`src/rtl/reel_compositor.sv`:
```
// Slot-machine reel compositor: double-buffered reel positions committed on frame
// boundaries, plus a registered pixel mux of frame, reel sprites and background.

module reel_lane #(
  parameter int CORDW = 16,
  parameter int COLRW = 12,
  parameter int X_LO  = 64,
  parameter int X_W   = 128
) (
  input  logic signed [CORDW-1:0] sx,
  input  logic        [COLRW-1:0] colr,
  input  logic                    inv,
  output logic                    in_x,
  output logic        [COLRW-1:0] colr_out
);
  localparam logic signed [CORDW-1:0] LO = CORDW'(X_LO);
  localparam logic signed [CORDW-1:0] HI = CORDW'(X_LO + X_W);

  // A negative sx never lands in a window, even if the bounds wrapped.
  assign in_x     = !sx[CORDW-1] && (sx >= LO) && (sx < HI);
  assign colr_out = inv ? ~colr : colr;
endmodule

module reel_compositor #(
  parameter int NREELS       = 3,
  parameter int CORDW        = 16,
  parameter int CHANW        = 4,
  parameter int REEL_X0      = 64,
  parameter int REEL_W       = 128,
  parameter int REEL_PITCH   = 192,
  parameter int WIN_Y0       = 128,
  parameter int WIN_Y1       = 352,
  parameter int PAYLINE_Y    = 239,
  parameter int REEL_Y_RST   = 176,
  parameter int BLINK_FRAMES = 16,
  parameter int FRAME_COLR   = 'h333,
  parameter int BG_COLR      = 'hFFF
) (
  input  logic                      clk_pix,
  input  logic                      rst_pix_n,
  input  logic signed [CORDW-1:0]   sx,
  input  logic signed [CORDW-1:0]   sy,
  input  logic                      de,
  input  logic                      hsync,
  input  logic                      vsync,
  input  logic                      frame,
  input  logic                      upd_valid,
  output logic                      upd_ready,
  input  logic [NREELS*CORDW-1:0]   upd_y,
  input  logic [NREELS-1:0]         upd_win,
  output logic [NREELS*CORDW-1:0]   spry,
  output logic [NREELS-1:0]         win_act,
  input  logic [NREELS*3*CHANW-1:0] spr_colr,
  input  logic [NREELS-1:0]         drawing_spr,
  output logic                      commit,
  output logic [CHANW-1:0]          vga_r,
  output logic [CHANW-1:0]          vga_g,
  output logic [CHANW-1:0]          vga_b,
  output logic                      vga_hs,
  output logic                      vga_vs
);
  localparam int COLRW = 3 * CHANW;
  localparam int FCW   = (BLINK_FRAMES > 1) ? $clog2(BLINK_FRAMES) : 1;

  localparam logic [0:0] EMPTY   = 1'b0;
  localparam logic [0:0] PENDING = 1'b1;

  localparam logic        [CORDW-1:0] Y_RST   = CORDW'(REEL_Y_RST);
  localparam logic signed [CORDW-1:0] WY0     = CORDW'(WIN_Y0);
  localparam logic signed [CORDW-1:0] WY1     = CORDW'(WIN_Y1);
  localparam logic signed [CORDW-1:0] PAY_Y   = CORDW'(PAYLINE_Y);
  localparam logic        [COLRW-1:0] FRAME_C = COLRW'(FRAME_COLR);
  localparam logic        [COLRW-1:0] BG_C    = COLRW'(BG_COLR);
  localparam logic        [FCW-1:0]   FC_LAST = FCW'(BLINK_FRAMES - 1);

  logic [0:0]               state;
  logic [NREELS*CORDW-1:0]  shadow_y;
  logic [NREELS-1:0]        shadow_win;
  logic [FCW-1:0]           fcnt;
  logic                     blink;

  assign upd_ready = (state == EMPTY);

  // Shadow takes the request; live registers only move on a frame pulse so a
  // frame never mixes old and new reel positions.
  always_ff @(posedge clk_pix) begin
    if (!rst_pix_n) begin
      state      <= EMPTY;
      shadow_y   <= '0;
      shadow_win <= '0;
      spry       <= {NREELS{Y_RST}};
      win_act    <= '0;
      commit     <= 1'b0;
    end else begin
      commit <= 1'b0;
      case (state)
        EMPTY: if (upd_valid) begin
          shadow_y   <= upd_y;
          shadow_win <= upd_win;
          state      <= PENDING;
        end
        default: if (frame) begin
          spry    <= shadow_y;
          win_act <= shadow_win;
          commit  <= 1'b1;
          state   <= EMPTY;
        end
      endcase
    end
  end

  always_ff @(posedge clk_pix) begin
    if (!rst_pix_n) begin
      fcnt  <= '0;
      blink <= 1'b0;
    end else if (frame) begin
      if (fcnt == FC_LAST) begin
        fcnt  <= '0;
        blink <= ~blink;
      end else begin
        fcnt <= fcnt + 1'b1;
      end
    end
  end

  logic [NREELS-1:0]             in_x;
  logic [NREELS-1:0][COLRW-1:0]  lane_colr;

  for (genvar i = 0; i < NREELS; i++) begin : g_lane
    reel_lane #(
      .CORDW (CORDW),
      .COLRW (COLRW),
      .X_LO  (REEL_X0 + i * REEL_PITCH),
      .X_W   (REEL_W)
    ) u_lane (
      .sx       (sx),
      .colr     (spr_colr[i*COLRW +: COLRW]),
      .inv      (win_act[i] & blink),
      .in_x     (in_x[i]),
      .colr_out (lane_colr[i])
    );
  end

  logic in_row;
  logic drawing_frame;
  logic [COLRW-1:0] pix;

  assign in_row        = !sy[CORDW-1] && (sy >= WY0) && (sy < WY1);
  assign drawing_frame = (sy != PAY_Y) && (!in_row || !(|in_x));

  // Walk from the top reel down so the lowest opaque index wins.
  always_comb begin
    pix = BG_C;
    for (int i = NREELS - 1; i >= 0; i--)
      if (drawing_spr[i]) pix = lane_colr[i];
    if (drawing_frame) pix = FRAME_C;
    if (!de)           pix = '0;
  end

  always_ff @(posedge clk_pix) begin
    if (!rst_pix_n) begin
      {vga_r, vga_g, vga_b} <= '0;
      vga_hs <= 1'b1;
      vga_vs <= 1'b1;
    end else begin
      {vga_r, vga_g, vga_b} <= pix;
      vga_hs <= hsync;
      vga_vs <= vsync;
    end
  end
endmodule

```
`config.mk`:
```
export PLATFORM = ihp-sg13g2
export DESIGN_NAME = reel_compositor
export DESIGN_NICKNAME = d
export VERILOG_FILES = /design/src/rtl/reel_compositor.sv
export SDC_FILE = /design/constraint.sdc
export NUM_CORES = 1
export LEC_CHECK = 0
export BUFFER_PORTS_ARGS = -buffer_cell sg13g2_buf_2
export CAP_MARGIN = 30
export CORE_MARGIN = 20
export CORE_UTILIZATION = 48
export CTS_CLUSTER_SIZE = 5
export DETAILED_ROUTE_END_ITERATION = 10
export PLACE_DENSITY = 0.77
export SLEW_MARGIN = 5
export SYNTH_ARGS = -nofsm -noshare
export SYNTH_HDL_FRONTEND = slang
export SYNTH_SLANG_ARGS = --single-unit
export TNS_END_PERCENT = 50
```
`constraint.sdc`:
```
create_clock -name clk_pix -period 1.8 [get_ports clk_pix]
set_input_delay 0.09 -clock clk_pix [delete_from_list [all_inputs] [get_ports clk_pix]]
set_output_delay 0.09 -clock clk_pix [all_outputs]
set_load 0.02 [all_outputs]
```
`ihp-sg13g2_excerpts/config.mk`:
```
# From ihp-sg13g2/config.mk (excerpt)
# The design's config.mk overrides what is set with ?=.
export DONT_USE_CELLS += \
sg13g2_lgcp_1 \
sg13g2_sighold \
sg13g2_slgcp_1 \
sg13g2_dfrbp_2
export IO_PLACER_V ?= Metal2
export IO_PLACER_H ?= Metal3
export MIN_ROUTING_LAYER    ?= Metal2
export MAX_ROUTING_LAYER    ?= Metal5
```
`ihp-sg13g2_excerpts/tech.lef`:
```
# From ihp-sg13g2/lef/sg13g2_tech.lef (excerpt)
LAYER Metal1
  TYPE ROUTING ;
  DIRECTION HORIZONTAL ;
  PITCH 0.42 ;
  WIDTH 0.16 ;
END Metal1
LAYER Metal2
  TYPE ROUTING ;
  DIRECTION VERTICAL ;
  PITCH 0.48 ;
  WIDTH 0.20 ;
END Metal2
LAYER Metal3
  TYPE ROUTING ;
  DIRECTION HORIZONTAL ;
  PITCH 0.42 ;
  WIDTH 0.20 ;
END Metal3
LAYER Metal4
  TYPE ROUTING ;
  DIRECTION VERTICAL ;
  PITCH 0.48 ;
  WIDTH 0.20 ;
END Metal4
LAYER Metal5
  TYPE ROUTING ;
  DIRECTION HORIZONTAL ;
  PITCH 0.42 ;
  WIDTH 0.20 ;
END Metal5
# From ihp-sg13g2/lef/sg13g2_stdcell.lef (excerpt)
SITE CoreSite
  CLASS CORE ;
  SIZE 0.48 BY 3.78 ;
END CoreSite
```
`ihp-sg13g2_excerpts/setRC.tcl`:
```
# From ihp-sg13g2/setRC.tcl (excerpt)
# kohm/um and pF/um, for estimates until the routed wires are extracted.
set_layer_rc -layer Metal2 -resistance 2.53519E-03 -capacitance 1.69121E-04
set_layer_rc -layer Metal3 -resistance 1.54329E-03 -capacitance 1.82832E-04
set_layer_rc -layer Metal4 -resistance 6.31424E-04 -capacitance 1.66454E-04
set_layer_rc -layer Metal5 -resistance 6.84051E-04 -capacitance 8.57431E-05
set_wire_rc -signal -resistance 2.07259E-03 -capacitance 1.73072E-04
set_wire_rc -clock -resistance 2.48603E-03 -capacitance 1.44812E-04
```
`ihp-sg13g2_excerpts/cells.lib`:
```
/* An excerpt, not the whole library; the values are those that the flow read. It holds, for a
   selection of cell families, the type with the most instances after synthesis of the first run.
   Some cells of the worst setup path after layout of the first run are included. Some of that
   path's arcs have their delay table, with only the index points near the path's slews and loads.
   Of an arc's conditions, only those that set its delay on the path are kept. Further tables are
   examples, with their first few index points only. Other cells, attributes and tables are omitted.
   */
/* ihp-sg13g2/lib/sg13g2_stdcell_typ_1p20V_25C.lib */
library (sg13g2_stdcell_typ_1p20V_25C) {
  delay_model : table_lookup;
  capacitive_load_unit (1,pf);
  leakage_power_unit : "1pW";
  time_unit : "1ns";
  voltage_unit : "1V";
  nom_temperature : 25;
  nom_voltage : 1.2;
  operating_conditions (sg13g2_stdcell_typ_1p20V_25C) {
    process : 1;
    temperature : 25;
    voltage : 1.2;
  }
  power_lut_template (POWER_7x7ds1) {
    variable_1 : input_transition_time;
    variable_2 : total_output_net_capacitance;
  }
  lu_table_template (TIMING_DELAY_7x7ds1) {
    variable_1 : input_net_transition;
    variable_2 : total_output_net_capacitance;
  }
  power_lut_template (passive_POWER_7x1ds1) {
    variable_1 : input_transition_time;
  }
  cell (sg13g2_a22oi_1) {
    area : 10.8486;
    cell_leakage_power : 138.865;
    pin (Y) {
      direction : "output";
      function : "!((A1*A2)+(B1*B2))";
      timing () {
        related_pin : "A2";
        timing_sense : negative_unate;
        timing_type : combinational;
        when : "(A1 * B1)";
        cell_rise (TIMING_DELAY_7x7ds1) {
          index_1 ("0.0186, 0.0966");
          index_2 ("0.001, 0.0234");
          values ( \
            "0.0613914, 0.19217", \
            "0.0914372, 0.225951" \
          );
        }
      }
      internal_power () {
        related_pin : "B2";
        rise_power (POWER_7x7ds1) {
          index_1 ("0.0186, 0.0966");
          index_2 ("0.001, 0.0234");
          values ( \
            "0.00281697, 0.00308297", \
            "0.0025287, 0.00283682" \
          );
        }
      }
    }
    pin (A1) {
      direction : "input";
      capacitance : 0.00310361;
    }
    pin (A2) {
      direction : "input";
      capacitance : 0.00309569;
    }
    pin (B1) {
      direction : "input";
      capacitance : 0.00303787;
    }
    pin (B2) {
      direction : "input";
      capacitance : 0.00301539;
    }
  }
  cell (sg13g2_buf_1) {
    area : 7.2576;
    pin (X) {
      direction : "output";
      function : "A";
      timing () {
        related_pin : "A";
        timing_sense : positive_unate;
        timing_type : combinational;
        cell_fall (TIMING_DELAY_7x7ds1) {
          index_1 ("0.174, 0.3294");
          index_2 ("0.039, 0.0648");
          values ( \
            "0.198522, 0.256115", \
            "0.229552, 0.287209" \
          );
        }
      }
    }
    pin (A) {
      direction : "input";
      capacitance : 0.00226339;
    }
  }
  cell (sg13g2_dfrbpq_1) {
    area : 48.9888;
    cell_leakage_power : 510.516;
    pin (Q) {
      direction : "output";
      function : "IQ";
      timing () {
        related_pin : "CLK";
        timing_sense : non_unate;
        timing_type : rising_edge;
        cell_rise (TIMING_DELAY_7x7ds1) {
          index_1 ("0.0186, 0.0966");
          index_2 ("0.001, 0.0234");
          values ( \
            "0.156312, 0.221556", \
            "0.193883, 0.259702" \
          );
        }
      }
    }
    pin (CLK) {
      direction : "input";
      capacitance : 0.00276968;
      internal_power () {
        rise_power (passive_POWER_7x1ds1) {
          index_1 ("0.0186, 0.0966, 0.174");
          values ( \
            "0.0110468, 0.0106605, 0.0106869" \
          );
        }
      }
    }
    pin (D) {
      direction : "input";
      capacitance : 0.00141962;
    }
    pin (RESET_B) {
      direction : "input";
      capacitance : 0.00508666;
    }
    ff (IQ,IQN) {
      clear : "RESET_B'";
      clocked_on : "CLK";
      next_state : "D";
    }
  }
  cell (sg13g2_inv_1) {
    area : 5.4432;
    cell_leakage_power : 63.0032;
    pin (Y) {
      direction : "output";
      function : "!(A)";
    }
    pin (A) {
      direction : "input";
      capacitance : 0.00286745;
    }
  }
  cell (sg13g2_nand2_1) {
    area : 7.2576;
    cell_leakage_power : 81.2456;
    pin (Y) {
      direction : "output";
      function : "!(A*B)";
      timing () {
        related_pin : "A";
        timing_sense : negative_unate;
        timing_type : combinational;
        cell_fall (TIMING_DELAY_7x7ds1) {
          index_1 ("0.0186, 0.0966");
          index_2 ("0.039, 0.0648, 0.108");
          values ( \
            "0.187883, 0.29313, 0.469409", \
            "0.230177, 0.335584, 0.511926" \
          );
        }
      }
    }
    pin (A) {
      direction : "input";
      capacitance : 0.00288593;
    }
    pin (B) {
      direction : "input";
      capacitance : 0.00297812;
    }
  }
  cell (sg13g2_nor3_1) {
    area : 9.072;
    pin (Y) {
      direction : "output";
      function : "!(A+B+C)";
      timing () {
        related_pin : "C";
        timing_sense : negative_unate;
        timing_type : combinational;
        cell_rise (TIMING_DELAY_7x7ds1) {
          index_1 ("0.0186, 0.0966");
          index_2 ("0.001, 0.0234");
          values ( \
            "0.05497, 0.255903", \
            "0.079928, 0.28532" \
          );
        }
      }
    }
    pin (A) {
      direction : "input";
      capacitance : 0.00301098;
    }
    pin (B) {
      direction : "input";
      capacitance : 0.00302226;
    }
    pin (C) {
      direction : "input";
      capacitance : 0.00289876;
    }
  }
  cell (sg13g2_o21ai_1) {
    area : 9.072;
    pin (Y) {
      direction : "output";
      function : "!((A1+A2)*B1)";
      timing () {
        related_pin : "B1";
        timing_sense : negative_unate;
        timing_type : combinational;
        when : "(!A1 * A2)";
        cell_fall (TIMING_DELAY_7x7ds1) {
          index_1 ("0.0966, 0.174");
          index_2 ("0.001, 0.0234");
          values ( \
            "0.0513187, 0.164905", \
            "0.0623565, 0.198658" \
          );
        }
      }
    }
    pin (A1) {
      direction : "input";
      capacitance : 0.00337155;
    }
    pin (A2) {
      direction : "input";
      capacitance : 0.0033406;
    }
    pin (B1) {
      direction : "input";
      capacitance : 0.00320963;
    }
  }
  cell (sg13g2_xor2_1) {
    area : 14.5152;
    cell_leakage_power : 184.817;
    pin (X) {
      direction : "output";
      function : "(A^B)";
      timing () {
        related_pin : "B";
        timing_sense : positive_unate;
        timing_type : combinational;
        when : "!A";
        cell_fall (TIMING_DELAY_7x7ds1) {
          index_1 ("0.0186, 0.0966, 0.174");
          index_2 ("0.001, 0.0234, 0.039");
          values ( \
            "0.0809645, 0.141876, 0.177067", \
            "0.112178, 0.174534, 0.210026", \
            "0.133433, 0.197358, 0.233275" \
          );
        }
      }
    }
    pin (A) {
      direction : "input";
      capacitance : 0.00574527;
    }
    pin (B) {
      direction : "input";
      capacitance : 0.00513561;
    }
  }
}
```
Cells and area after synthesis of the first run, for the excerpt's cell types:

Cells by type
* dfrbpq_1: count 123, total area 6025.6 um^2
* inv_1: count 66, total area 359.3 um^2
* a22oi_1: count 63, total area 683.5 um^2
* nand2_1: count 58, total area 420.9 um^2
* xor2_1: count 27, total area 391.9 um^2
* buf_1: count 24, total area 174.2 um^2
* o21ai_1: count 14, total area 127.0 um^2
* nor3_1: count 9, total area 81.6 um^2
* other types (20): count 168, total area 1696.5 um^2
* total: count 552, total area 9960.5 um^2

Cell delays on the worst setup path of the routed design of the first run:

Extracted parasitics: loads include the wires, and delays are computed at the effective capacitance, not at the whole load.

* path kind: register -> register
* launch clock arrival: 0.3603 ns

Arcs
* dfrbpq_1: arc CLK to Q, edge in and out rise to rise, input wire delay 0.0000 ns, slew at the input 0.0237 ns, fanout 4, load 0.0188 pF, cell delay 0.2104 ns, arrival at the output 0.5707 ns
* nand2_1: arc A to Y, edge in and out rise to fall, input wire delay 0.0002 ns, slew at the input 0.0837 ns, fanout 7, load 0.0496 pF, cell delay 0.2661 ns, arrival at the output 0.8370 ns
* buf_1: arc A to X, edge in and out fall to fall, input wire delay 0.0006 ns, slew at the input 0.2848 ns, fanout 6, load 0.0418 pF, cell delay 0.2267 ns, arrival at the output 1.0642 ns
* xor2_1: arc B to X, edge in and out fall to fall, input wire delay 0.0003 ns, slew at the input 0.1358 ns, fanout 1, load 0.0053 pF, cell delay 0.1350 ns, arrival at the output 1.1995 ns
* a22oi_1: arc A2 to Y, edge in and out fall to rise, input wire delay 0.0000 ns, slew at the input 0.0766 ns, fanout 1, load 0.0095 pF, cell delay 0.1341 ns, arrival at the output 1.3336 ns
* o21ai_1: arc B1 to Y, edge in and out rise to fall, input wire delay 0.0001 ns, slew at the input 0.1198 ns, fanout 1, load 0.0055 pF, cell delay 0.0786 ns, arrival at the output 1.4124 ns
* nor3_1: arc C to Y, edge in and out fall to rise, input wire delay 0.0000 ns, slew at the input 0.0589 ns, fanout 1, load 0.0035 pF, cell delay 0.0907 ns, arrival at the output 1.5031 ns

* arrival: 1.5032 ns
* required time: 2.0250 ns
* setup slack: 0.5218 ns

==> results.ini, run 1 <==
[run_status]
status = finished, violations left
violations = fanout limit

[layout]
nFillCells = 823
multi_input_area_um2 = 3235
num_antenna_cells = 0
syn_to_final_growth_pct = 51.90
drive_gt1_share_pct = 24.85
fin_cells = 990
final_util_pct = 75.40
final_nets = 1116
regArea_um2 = 6026
final_area_um2 = 15130

[sta]
setup_viol = 0
rsz0062_at_grt = no
fin_skew_ns = 0.005235
drv_fanout = 1
final_max_slew_viol_count = 0
post-route-min-period_ns = 1.278
hold_viol_final = 0
setup_tns_ns = 0
worst_pin_slew_ns = 0.3172
fin_crit_sh_pct = 71.01
fin_hold_ws_ns = 0.01731
clock.fmax_ghz = 0.7824
fin_ws_ns = 0.5218
maxSlewHeadroom_pct = 87.35

[setup_path]
crit_required_ns = 2.02
reg2reg_slack_ns = 0.52
crit_type = reg2reg
crit_slowest_cell = nand2_1
cp-end-kind = register
critPathTopFamily = simple AND/OR/NAND/NOR gates
worstPathMaxFanout = 7
r2r_start = blink$_SDFFE_PN0P_
cp_num_cells = 6
crit_chain = nand2_1, buf_1, xor2_1, a22oi_1, o21ai_1, nor3_1
cp_data_arrival_time_ns = 1.50
crit_buf_inv = 1
critPathMaxStageDelay_ns = 0.27
setup.worst_path.start_class = register
r2r_cells = 6
crit_path_start = blink$_SDFFE_PN0P_
rr_endpoint = vga_b[3]$_SDFF_PP0_

[cts]
cts_max_level = 5
clock_latency_ns = 0.36
clkTransAtPathRegs_ns = 0.02
ctsLongestPathBuffers = 3
cts_tree = built
post_cts_resize_count = 0
cts.sinks = 123
root_buffer = buf_8
cts_buffers = 49

[global_routing]
grt_pass1_vias = 5254
grt_start_max_net_pins = 17
antenna_found_initial = 0
grt_usage_pct = 9.431
overflow = 0
grt_pass1_wl_um = 36400

[floorplan]
core_um2 = 20070
ios = 196
tap_cells = 0
fp-row-count = 37
chipWidth_um = 184.1
dieArea_um2 = 33880
start_util_pct = 49.63
die_h_um = 184.1

[placement]
dp_hpwl_um = 17850
post_dp_cell_area_um2 = 12590
dp.cells = 874
dp_slack_ns = 0.5522
gp_congestion = 0.6002
port_buffers = 189

[logic_synthesis]
yosysTopAreaCell = dfrbpq_1
ys.flop_type = dfrbpq_1
synth_cell_type_count = 28
ys_ff_latch = 123
syn-instance-count = 552
avgSynthCellArea_um2 = 18.05
yosys_warnings = 1
yosysMostFrequentCell = dfrbpq_1
syn_area_um2 = 9963
seq_area_frac_synth_pct = 60.50
synthTopCellsByCount = dfrbpq_1, inv_1, a22oi_1
synth.area.top_cells = dfrbpq_1, a22oi_1, a21oi_1, nand2b_1, nand2_1
synth_top_area_share_pct = 60.50

[power]
peakVddDrop_mv = 4.046
power-per-cell-area_nw_per_um2 = 530.9
p_total_mw = 8.035
leakage_nw = 439.2

[routing]
drt-vias-per-instance = 5.009
ant_nets = 0
num_vias = 4959
wl_um = 23920
wl_per_cell_um = 24.17
drc_errors = 0
first_pass_iters = 4
drt-initial-drc-count = 218

[run]
max_cap_viol_count = 0

[worst_hold_path]
hold_path.class = in2reg
min_from = spr_colr[6]
worstHoldEndpoint = vga_g[2]$_SDFF_PP0_
whs_path_depth = 4

[power breakdown]
group	internal, mW	switching, mW
Sequential	3.81	0.0374
Combinational	0.264	0.248
Clock	2.64	1.04
Total	6.71	1.33
[per-layer routing]
metal	vias to the layer above	wire length [um]	track usage (%)
Metal5	-	0	0
Metal4	0	365	0.05358
Metal3	72	10190	13.97
Metal2	2213	13370	25.03
Metal1	2674	-	-
[placed cells by master (no fill, tap or decap)]
| cell | Yosys | final |
|---|---|---|
| buf_2 | 12 | 189 |
| dfrbpq_1 | 123 | 123 |
| tiehi | 1 | 123 |
| inv_1 | 66 | 71 |
| a22oi_1 | 63 | 63 |
| dlygate4sd3_1 | 0 | 62 |
| a21oi_1 | 60 | 60 |
| nand2_1 | 58 | 58 |
| nand2b_1 | 53 | 53 |
| buf_1 | 24 | 50 |
| buf_8 | 1 | 33 |
| xor2_1 | 27 | 27 |
| buf_16 | 0 | 16 |
| xnor2_1 | 14 | 14 |
| o21ai_1 | 14 | 14 |
| nor3_1 | 9 | 9 |
| nor2_1 | 6 | 6 |
| nor2b_1 | 3 | 3 |
| nor4_2 | 3 | 3 |
| nand4_1 | 2 | 2 |
| nand3_1 | 2 | 2 |
| a21oi_2 | 2 | 2 |
| and3_1 | 1 | 1 |
| mux2_1 | 1 | 1 |
| nand2_2 | 1 | 1 |
| nor3_2 | 1 | 1 |
| nand3b_1 | 1 | 1 |
| a21o_2 | 1 | 1 |
| and2_1 | 1 | 1 |
[logic make-up (layout without fill, tap and decap cells)]
family / Yosys count / after routing / synth area share (%)
DFF: 123 / 123 / 60.50
buffers and inverters: 105 / 421 / 6.977
other: 1 / 123 / 0.07286
AOI/OAI and AO/OA: 140 / 140 / 14.04
xor gates and xnor gates: 41 / 41 / 5.975
muxes: 1 / 1 / 0.1822
and+or+nand+nor: 141 / 141 / 12.26
[worst register-to-register path, delay by kind of cell (launching register included)]
kind	cells	stage delay, ns
xor gates and xnor gates	1	0.14
buffers and inverters	1	0.23
AOI/OAI and AO/OA	2	0.21
DFF	1	0.21
and+or+nand+nor	2	0.36
[how the worst max path moves through the flow]
stage | endpoint | slack (ns)
4_1_cts | vga_b[3]$_SDFF_PP0_ | 0.54
5_1_grt | vga_b[3]$_SDFF_PP0_ | 0.46
3_5_place_dp | vga_b[3]$_SDFF_PP0_ | 0.55
6_report | vga_b[3]$_SDFF_PP0_ | 0.52
2_1_floorplan | vga_b[2]$_SDFF_PP0_ | 0.88
3_3_place_gp | vga_b[1]$_SDFF_PN0_ | 0.60
[final cells by class]
class                           instances  share of cell area (%)
Multi-Input combinational cell        323                   21.38
Sequential cell                       123                   39.82
Clock buffer                           49                   9.939
Inverter                               66                   2.374
Tie cell                              123                   5.899
Clock inverter                          5                  0.1798
Timing Repair Buffer                  301                   20.42
[timing repair]
item,in CTS,in global routing
endpoints found under the hold margin,61,0
hold buffers,62,0
setup buffers,0,0
[sequential cells by signal, summed over array words and instances (netlist names)]
| name | cells |
|---|---|
| blink | 1 |
| commit | 1 |
| fcnt | 4 |
| shadow_win | 3 |
| shadow_y | 48 |
| spry | 48 |
| state | 1 |
| vga_b | 4 |
| vga_g | 4 |
| vga_hs | 1 |
| vga_r | 4 |
| vga_vs | 1 |
| win_act | 3 |
No activity file was read; power rests on OpenSTA's default activity.
==> inputs of run 2 (changes only) <==
--- a/config.mk
+++ b/config.mk
@@ -8,7 +8,7 @@
 export BUFFER_PORTS_ARGS = -buffer_cell sg13g2_buf_2
 export CAP_MARGIN = 30
 export CORE_MARGIN = 20
-export CORE_UTILIZATION = 48
+export CORE_UTILIZATION = 46
 export CTS_CLUSTER_SIZE = 5
 export DETAILED_ROUTE_END_ITERATION = 10
 export PLACE_DENSITY = 0.77
==> constraint.sdc (replaced) <==
create_clock -name clk_pix -period 1.1 [get_ports clk_pix]
set_input_delay 0.055 -clock clk_pix [delete_from_list [all_inputs] [get_ports clk_pix]]
set_output_delay 0.055 -clock clk_pix [all_outputs]
set_load 0.02 [all_outputs]
==> run 2 against run 1 <==
Net effect: the flow still finishes with violations (fanout limit); sequential power grew 63%; routed wire length rose by 0.39%; global-route usage is 0.28 points lower; first-iteration DRC count grew 21%; via count grew 0.73%; utilization down 1.7 points; critical path depth decreased by 1.
==> results.ini, run 2 (synthesis gave the netlist of run 1 again) <==
[layout]
final_nets = 1140  ; +2.2%
largest_registers = shadow_y x48, spry x48
final_common_cell = buf_2
final_util_pct = 73.66  ; -1.7 points
num_antenna_cells = 0  ; unchanged
fin_cells = 1014  ; +2.4%
drive_gt1_share_pct = 26.43  ; +1.6 points
final_cell_mix = buf_2, dfrbpq_1, tiehi
syn_to_final_growth_pct = 55.98

[placement]
dp.cells = 886  ; +1.4%
dp_hpwl_um = 17280  ; -3.2%
gp_congestion = 0.5530  ; -7.9%
port_buffers = 189  ; unchanged
dp_slack_ns = -0.02323  ; -0.5755 ns

[sta]
setup_tns_ns = 0  ; unchanged
setup_viol = 0  ; unchanged
fin_hold_ws_ns = 0.02688  ; +0.009575 ns
fin_crit_sh_pct = 91.31
worst_pin_slew_ns = 0.3737  ; +0.05658 ns
rsz0062_at_grt = no
hold_viol_final = 0  ; unchanged
drv_fanout = 1  ; unchanged
clock.fmax_ghz = 0.9956
fin_ws_ns = 0.09557  ; -0.4263 ns
post-route-min-period_ns = 1.004
maxSlewHeadroom_pct = 85.09  ; -2.3 points
fin_skew_ns = 0.005872  ; +0.0006371 ns
final_max_slew_viol_count = 0  ; unchanged

[cts]
ctsLongestPathBuffers = 3  ; unchanged
cts_setup_buffers = 0  ; unchanged
cts.sinks = 123  ; unchanged
cts_buffers = 49  ; unchanged
clkTransAtPathRegs_ns = 0.02  ; about the same
cts_max_level = 5  ; unchanged
cts_tree = built
root_buffer = buf_8
clock_latency_ns = 0.36  ; about the same

[routing]
first_pass_iters = 4  ; unchanged
drt-vias-per-instance = 4.926  ; -1.7%
drt-initial-drc-count = 263  ; +21%
wl_per_cell_um = 23.69  ; -2.0%
ant_nets = 0  ; unchanged
wl_um = 24020  ; +0.39%
num_vias = 4995  ; +0.73%
drc_errors = 0  ; unchanged

[setup_path]
crit_top_cell = dlygate4sd3_1
crit_chain = dlygate4sd3_1, buf_2, nand2_1, dlygate4sd3_1, a21oi_1
setup.worst_path.start_class = input pin
critPathMaxStageDelay_ns = 0.48  ; +0.21 ns
worstPathMaxFanout = 6  ; -1
cp-end-kind = register
crit_type = in2reg
crit_required_ns = 1.34  ; -0.68 ns
crit_slowest_cell = dlygate4sd3_1
cp_data_arrival_time_ns = 1.24  ; -0.26 ns

[floorplan]
ios = 196  ; unchanged
tap_cells = 0  ; unchanged
dieArea_um2 = 35030  ; +3.4%
start_util_pct = 47.22  ; -2.4 points
fp-row-count = 38  ; +2.7%
core_um2 = 21100  ; +5.1%
die_h_um = 187.2  ; +1.7%
chipWidth_um = 187.2  ; +1.7%

[global_routing]
grt_usage_pct = 9.146  ; -0.28 points
overflow = 0  ; unchanged
grt_pass1_vias = 5316  ; +1.2%
grt_pass1_wl_um = 36060  ; -0.93%
grt_start_max_net_pins = 17  ; unchanged
antenna_found_initial = 0  ; unchanged

[power]
leakage_nw = 492.4  ; +12%
power-per-cell-area_nw_per_um2 = 849.3  ; +60%
peakVddDrop_mv = 11.77  ; +190%

[worst_hold_path]
hold_path.class = in2reg

[run_status]
status = finished, violations left
violations = fanout limit

[run]
max_cap_viol_count = 0  ; unchanged

==> run 2: what timing repair did <==
action                                  CTS  global route
endpoints found under the setup margin    8            16
gates resized for setup                   1             6
endpoints found under the hold margin    65             0
hold buffers                             74             0
pin swaps                                 0             0
cloned                                    0             0
==> run 2: routing by layer <==
layer	global-route usage [%]	vias up	part of all wire, %	routed length [um]
Metal4	0	0	1.3	323
Metal2	23.59	2207	55	13240
Metal5	0	-	0	0
Metal3	14.05	69	44	10460
Metal1	-	2719	-	-
==> run 2: critical path: cells and delay by family <==
kind            cells  cell delay (ns)
buf+inv             3             0.95
simple gates        1             0.17
compound gates      1             0.06
==> run 2: worst paths after layout <==
check                                 start               endpoint  slack, ns  cells after the start
hold reg to reg   shadow_y[23]$_SDFFE_PN0P_  spry[23]$_SDFFE_PN1P_       0.28                      2
hold / removal                  spr_colr[0]    vga_b[0]$_SDFF_PN0_       0.03                      4
setup reg to reg         blink$_SDFFE_PN0P_    vga_b[2]$_SDFF_PP0_       0.11                      6
setup / recovery                  rst_pix_n    vga_r[0]$_SDFF_PN0_        0.1                      5
==> run 2: metrics by stage <==
stage	cell area (um^2)	total power [mW]
2_1_floorplan	10850	6.706
3_3_place_gp	12760	7.019
3_5_place_dp	12780	7.043
4_1_cts	15520	13.23
5_1_grt	15540	13.57
6_report	15540	13.20
==> run 2: area by class of cell <==
cell class	instances	area [um^2]
clock buffers	49	1504
clock inverters	5	27.22
fillers	856	5558
inverters	66	359.3
multi-input cells	323	3251
flip-flops and latches	123	6026
tie cells	123	892.7
repair buffers	325	3480
==> run 2: report_power, final <==
part,switching (mW),internal (mW)
Combinational,0.414,0.483
Clock,1.69,4.31
Sequential,0.0597,6.23
Total,2.17,11.0
==> inputs of run 3 (changes only) <==
==> constraint.sdc (replaced) <==
create_clock -name clk_pix -period 1.1 [get_ports clk_pix]
set_input_delay 0.22 -clock clk_pix [delete_from_list [all_inputs] [get_ports clk_pix]]
set_output_delay 0.22 -clock clk_pix [all_outputs]
set_load 0.02 [all_outputs]
==> run 3 against run 2 <==
Net effect: the flow still finishes with violations (fanout limit); clock skew is 0.0018 ns lower; setup slack better by 0.017 ns; clock power is essentially flat; combinational power decreased by 17%; maximum frequency grew 1.7%; sequential cell count unchanged; final cell count shrank 6.7%; critical path depth grew 1; largest cell class unchanged.
==> results.ini, run 3 (synthesis gave the netlist of run 1 again) <==
[setup_path]
rr_endpoint = vga_g[1]$_SDFF_PN0_
crit_type = reg2reg
r2r_start = blink$_SDFFE_PN0P_
r2r_cells = 6  ; unchanged
crit_chain = nand2_1, buf_1, xor2_1, a22oi_1, o21ai_1, a21oi_1
cp_data_arrival_time_ns = 1.22  ; -0.02 ns
crit_path_start = blink$_SDFFE_PN0P_
critPathMaxStageDelay_ns = 0.22  ; -0.26 ns
reg2reg_slack_ns = 0.11  ; about the same
worstPathMaxFanout = 5  ; -1
crit_required_ns = 1.33  ; about the same
setup.worst_path.start_class = register
crit_slowest_cell = dfrbpq_1
endpoint = vga_g[1]$_SDFF_PN0_
cp-end-kind = register

[sta]
hold_viol_final = 0  ; unchanged
fin_hold_ws_ns = 0.02547  ; -0.001411 ns
maxSlewHeadroom_pct = 90.59  ; +5.5 points
final_max_slew_viol_count = 0  ; unchanged
setup_viol = 0  ; unchanged
post-route-min-period_ns = 0.9873  ; -0.01713 ns
worst_pin_slew_ns = 0.2360  ; -0.1378 ns
drv_fanout = 1  ; unchanged
clock.fmax_ghz = 1.013  ; +1.7%
fin_skew_ns = 0.004116  ; -0.001756 ns
rsz0062_at_grt = no
fin_ws_ns = 0.1127  ; +0.01713 ns
setup_tns_ns = 0  ; unchanged
fin_crit_sh_pct = 89.75  ; -1.6 points

[global_routing]
grt_usage_pct = 8.417  ; -0.73 points
use_metal3_pct = 13.71  ; -0.34 points
grtUsagemetal4_pct = 0  ; unchanged
grt_pass1_vias = 4942  ; -7.0%
metal2_usage_pct = 20.71  ; -2.9 points
overflow = 0  ; unchanged
antenna_found_initial = 0  ; unchanged
grt_start_max_net_pins = 17  ; unchanged
grt_pass1_wl_um = 33120  ; -8.1%
global_route.peak_usage_layer = Metal2

[layout]
multi_input_area_um2 = 3235  ; -0.50%
final_util_pct = 68.46  ; -5.2 points
drive_gt1_share_pct = 29.07  ; +2.6 points
syn_to_final_growth_pct = 44.96
final_cell_mix = buf_2, dfrbpq_1, tiehi
final_nets = 1072  ; -6.0%
final_common_cell = buf_2
fin_cells = 946  ; -6.7%
num_antenna_cells = 0  ; unchanged
largest_registers = shadow_y x48, spry x48
regArea_um2 = 6026  ; unchanged
nFillCells = 998  ; +17%

[power]
leakage_nw = 523.5  ; +6.3%
p_clk_share_pct = 46.1  ; +0.6 points
p_sw_mw = 2.155  ; -0.63%
power_frac_seq_pct = 48.2  ; +0.5 points
switching_share_pct = 16.49  ; +0.065 points
combPwrFrac_pct = 5.7  ; -1.1 points
power-per-cell-area_nw_per_um2 = 904.6  ; +6.5%
power.internal_mw = 10.91  ; -1.1%
peakVddDrop_mv = 9.915  ; -16%

[placement]
port_buffers = 189  ; unchanged
dp_hpwl_um = 17510  ; +1.3%
dp_slack_ns = -0.03034  ; -0.007112 ns
gp_congestion = 0.5516  ; -0.25%
dp.cells = 892  ; +0.68%

[routing]
first_pass_iters = 6  ; +2
wl_um = 22360  ; -6.9%
wl_per_cell_um = 23.64  ; -0.20%
num_vias = 4606  ; -7.8%
drt-vias-per-instance = 4.869  ; -1.2%
drc_errors = 0  ; unchanged
drt-initial-drc-count = 231  ; -12%
ant_nets = 0  ; unchanged

[cts]
root_buffer = buf_8
cts.sinks = 123  ; unchanged
cts_max_level = 5  ; unchanged
clkTransAtPathRegs_ns = 0.02  ; about the same
cts_tree = built
cts_buffers = 49  ; unchanged
clock_latency_ns = 0.36  ; about the same
ctsLongestPathBuffers = 3  ; unchanged

[floorplan]
ios = 196  ; unchanged
dieArea_um2 = 35030  ; unchanged
core_um2 = 21100  ; unchanged
start_util_pct = 47.22  ; unchanged
die_h_um = 187.2  ; unchanged
chipWidth_um = 187.2  ; unchanged
fp-row-count = 38  ; unchanged
tap_cells = 0  ; unchanged

[worst_hold_path]
hold_path.class = in2reg

[run]
max_cap_viol_count = 0  ; unchanged

[run_status]
status = finished, violations left
violations = fanout limit

-- run 3: worst min-delay path by stage --
stage                         startpoint                    end  cells past startpoint
2_1_floorplan  shadow_y[20]$_SDFFE_PN0P_  spry[20]$_SDFFE_PN1P_                      2
3_3_place_gp   shadow_y[39]$_SDFFE_PN0P_  spry[39]$_SDFFE_PN1P_                      2
3_5_place_dp   shadow_y[23]$_SDFFE_PN0P_  spry[23]$_SDFFE_PN1P_                      2
4_1_cts                            hsync      vga_hs$_SDFF_PN1_                      2
5_1_grt                            hsync      vga_hs$_SDFF_PN1_                      2
6_report                           hsync      vga_hs$_SDFF_PN1_                      2
-- run 3: final cells by class --
cell class / instances / share of cell area (%)
sequential: 123 / 41.72
multi-input combinational: 323 / 22.40
timing repair buffer: 257 / 16.61
clock buffer: 49 / 10.41
tie: 123 / 6.181
inverter: 66 / 2.487
clock inverter: 5 / 0.1884
-- run 3: timing repair --
item	CTS	global route
setup buffers	0	0
hold buffers	0	0
endpoints found under the setup margin	0	3
resized for setup	0	2
endpoints found under the hold margin	0	0
-- run 3: routing by layer --
metal | share of wire [%] | wire length, um
Metal2 | 54 | 12020
Metal4 | 0.74 | 166
Metal3 | 46 | 10180
Metal5 | 0 | 0
-- run 3: power groups by stage --
stage	sequential, mW	combinational (mW)	clock (mW)
after global routing	6.30	0.821	6.31
after global placement	6.33	0.715	0
after CTS	6.29	0.738	6.09
after detailed placement	6.34	0.731	0
after floorplan	6.35	0.352	0
final	6.29	0.744	6.03
-- run 3: per-stage QoR --
step                power [mW]  instance area [um^2]
finish                   13.06                 14440
global route             13.44                 14440
CTS                      13.12                 14430
detailed placement       7.068                 12900
global placement         7.047                 12890
floorplan                6.706                 10850
-- run 3: worst max-delay path: cells and delay by family (launching register included) --
kind / cells / cell delay (ns)
AO/OA/AOI/OAI: 3 / 0.25
XOR/XNOR: 1 / 0.13
buffers and inverters: 1 / 0.16
flip-flops: 1 / 0.22
AND/OR/NAND/NOR: 1 / 0.11
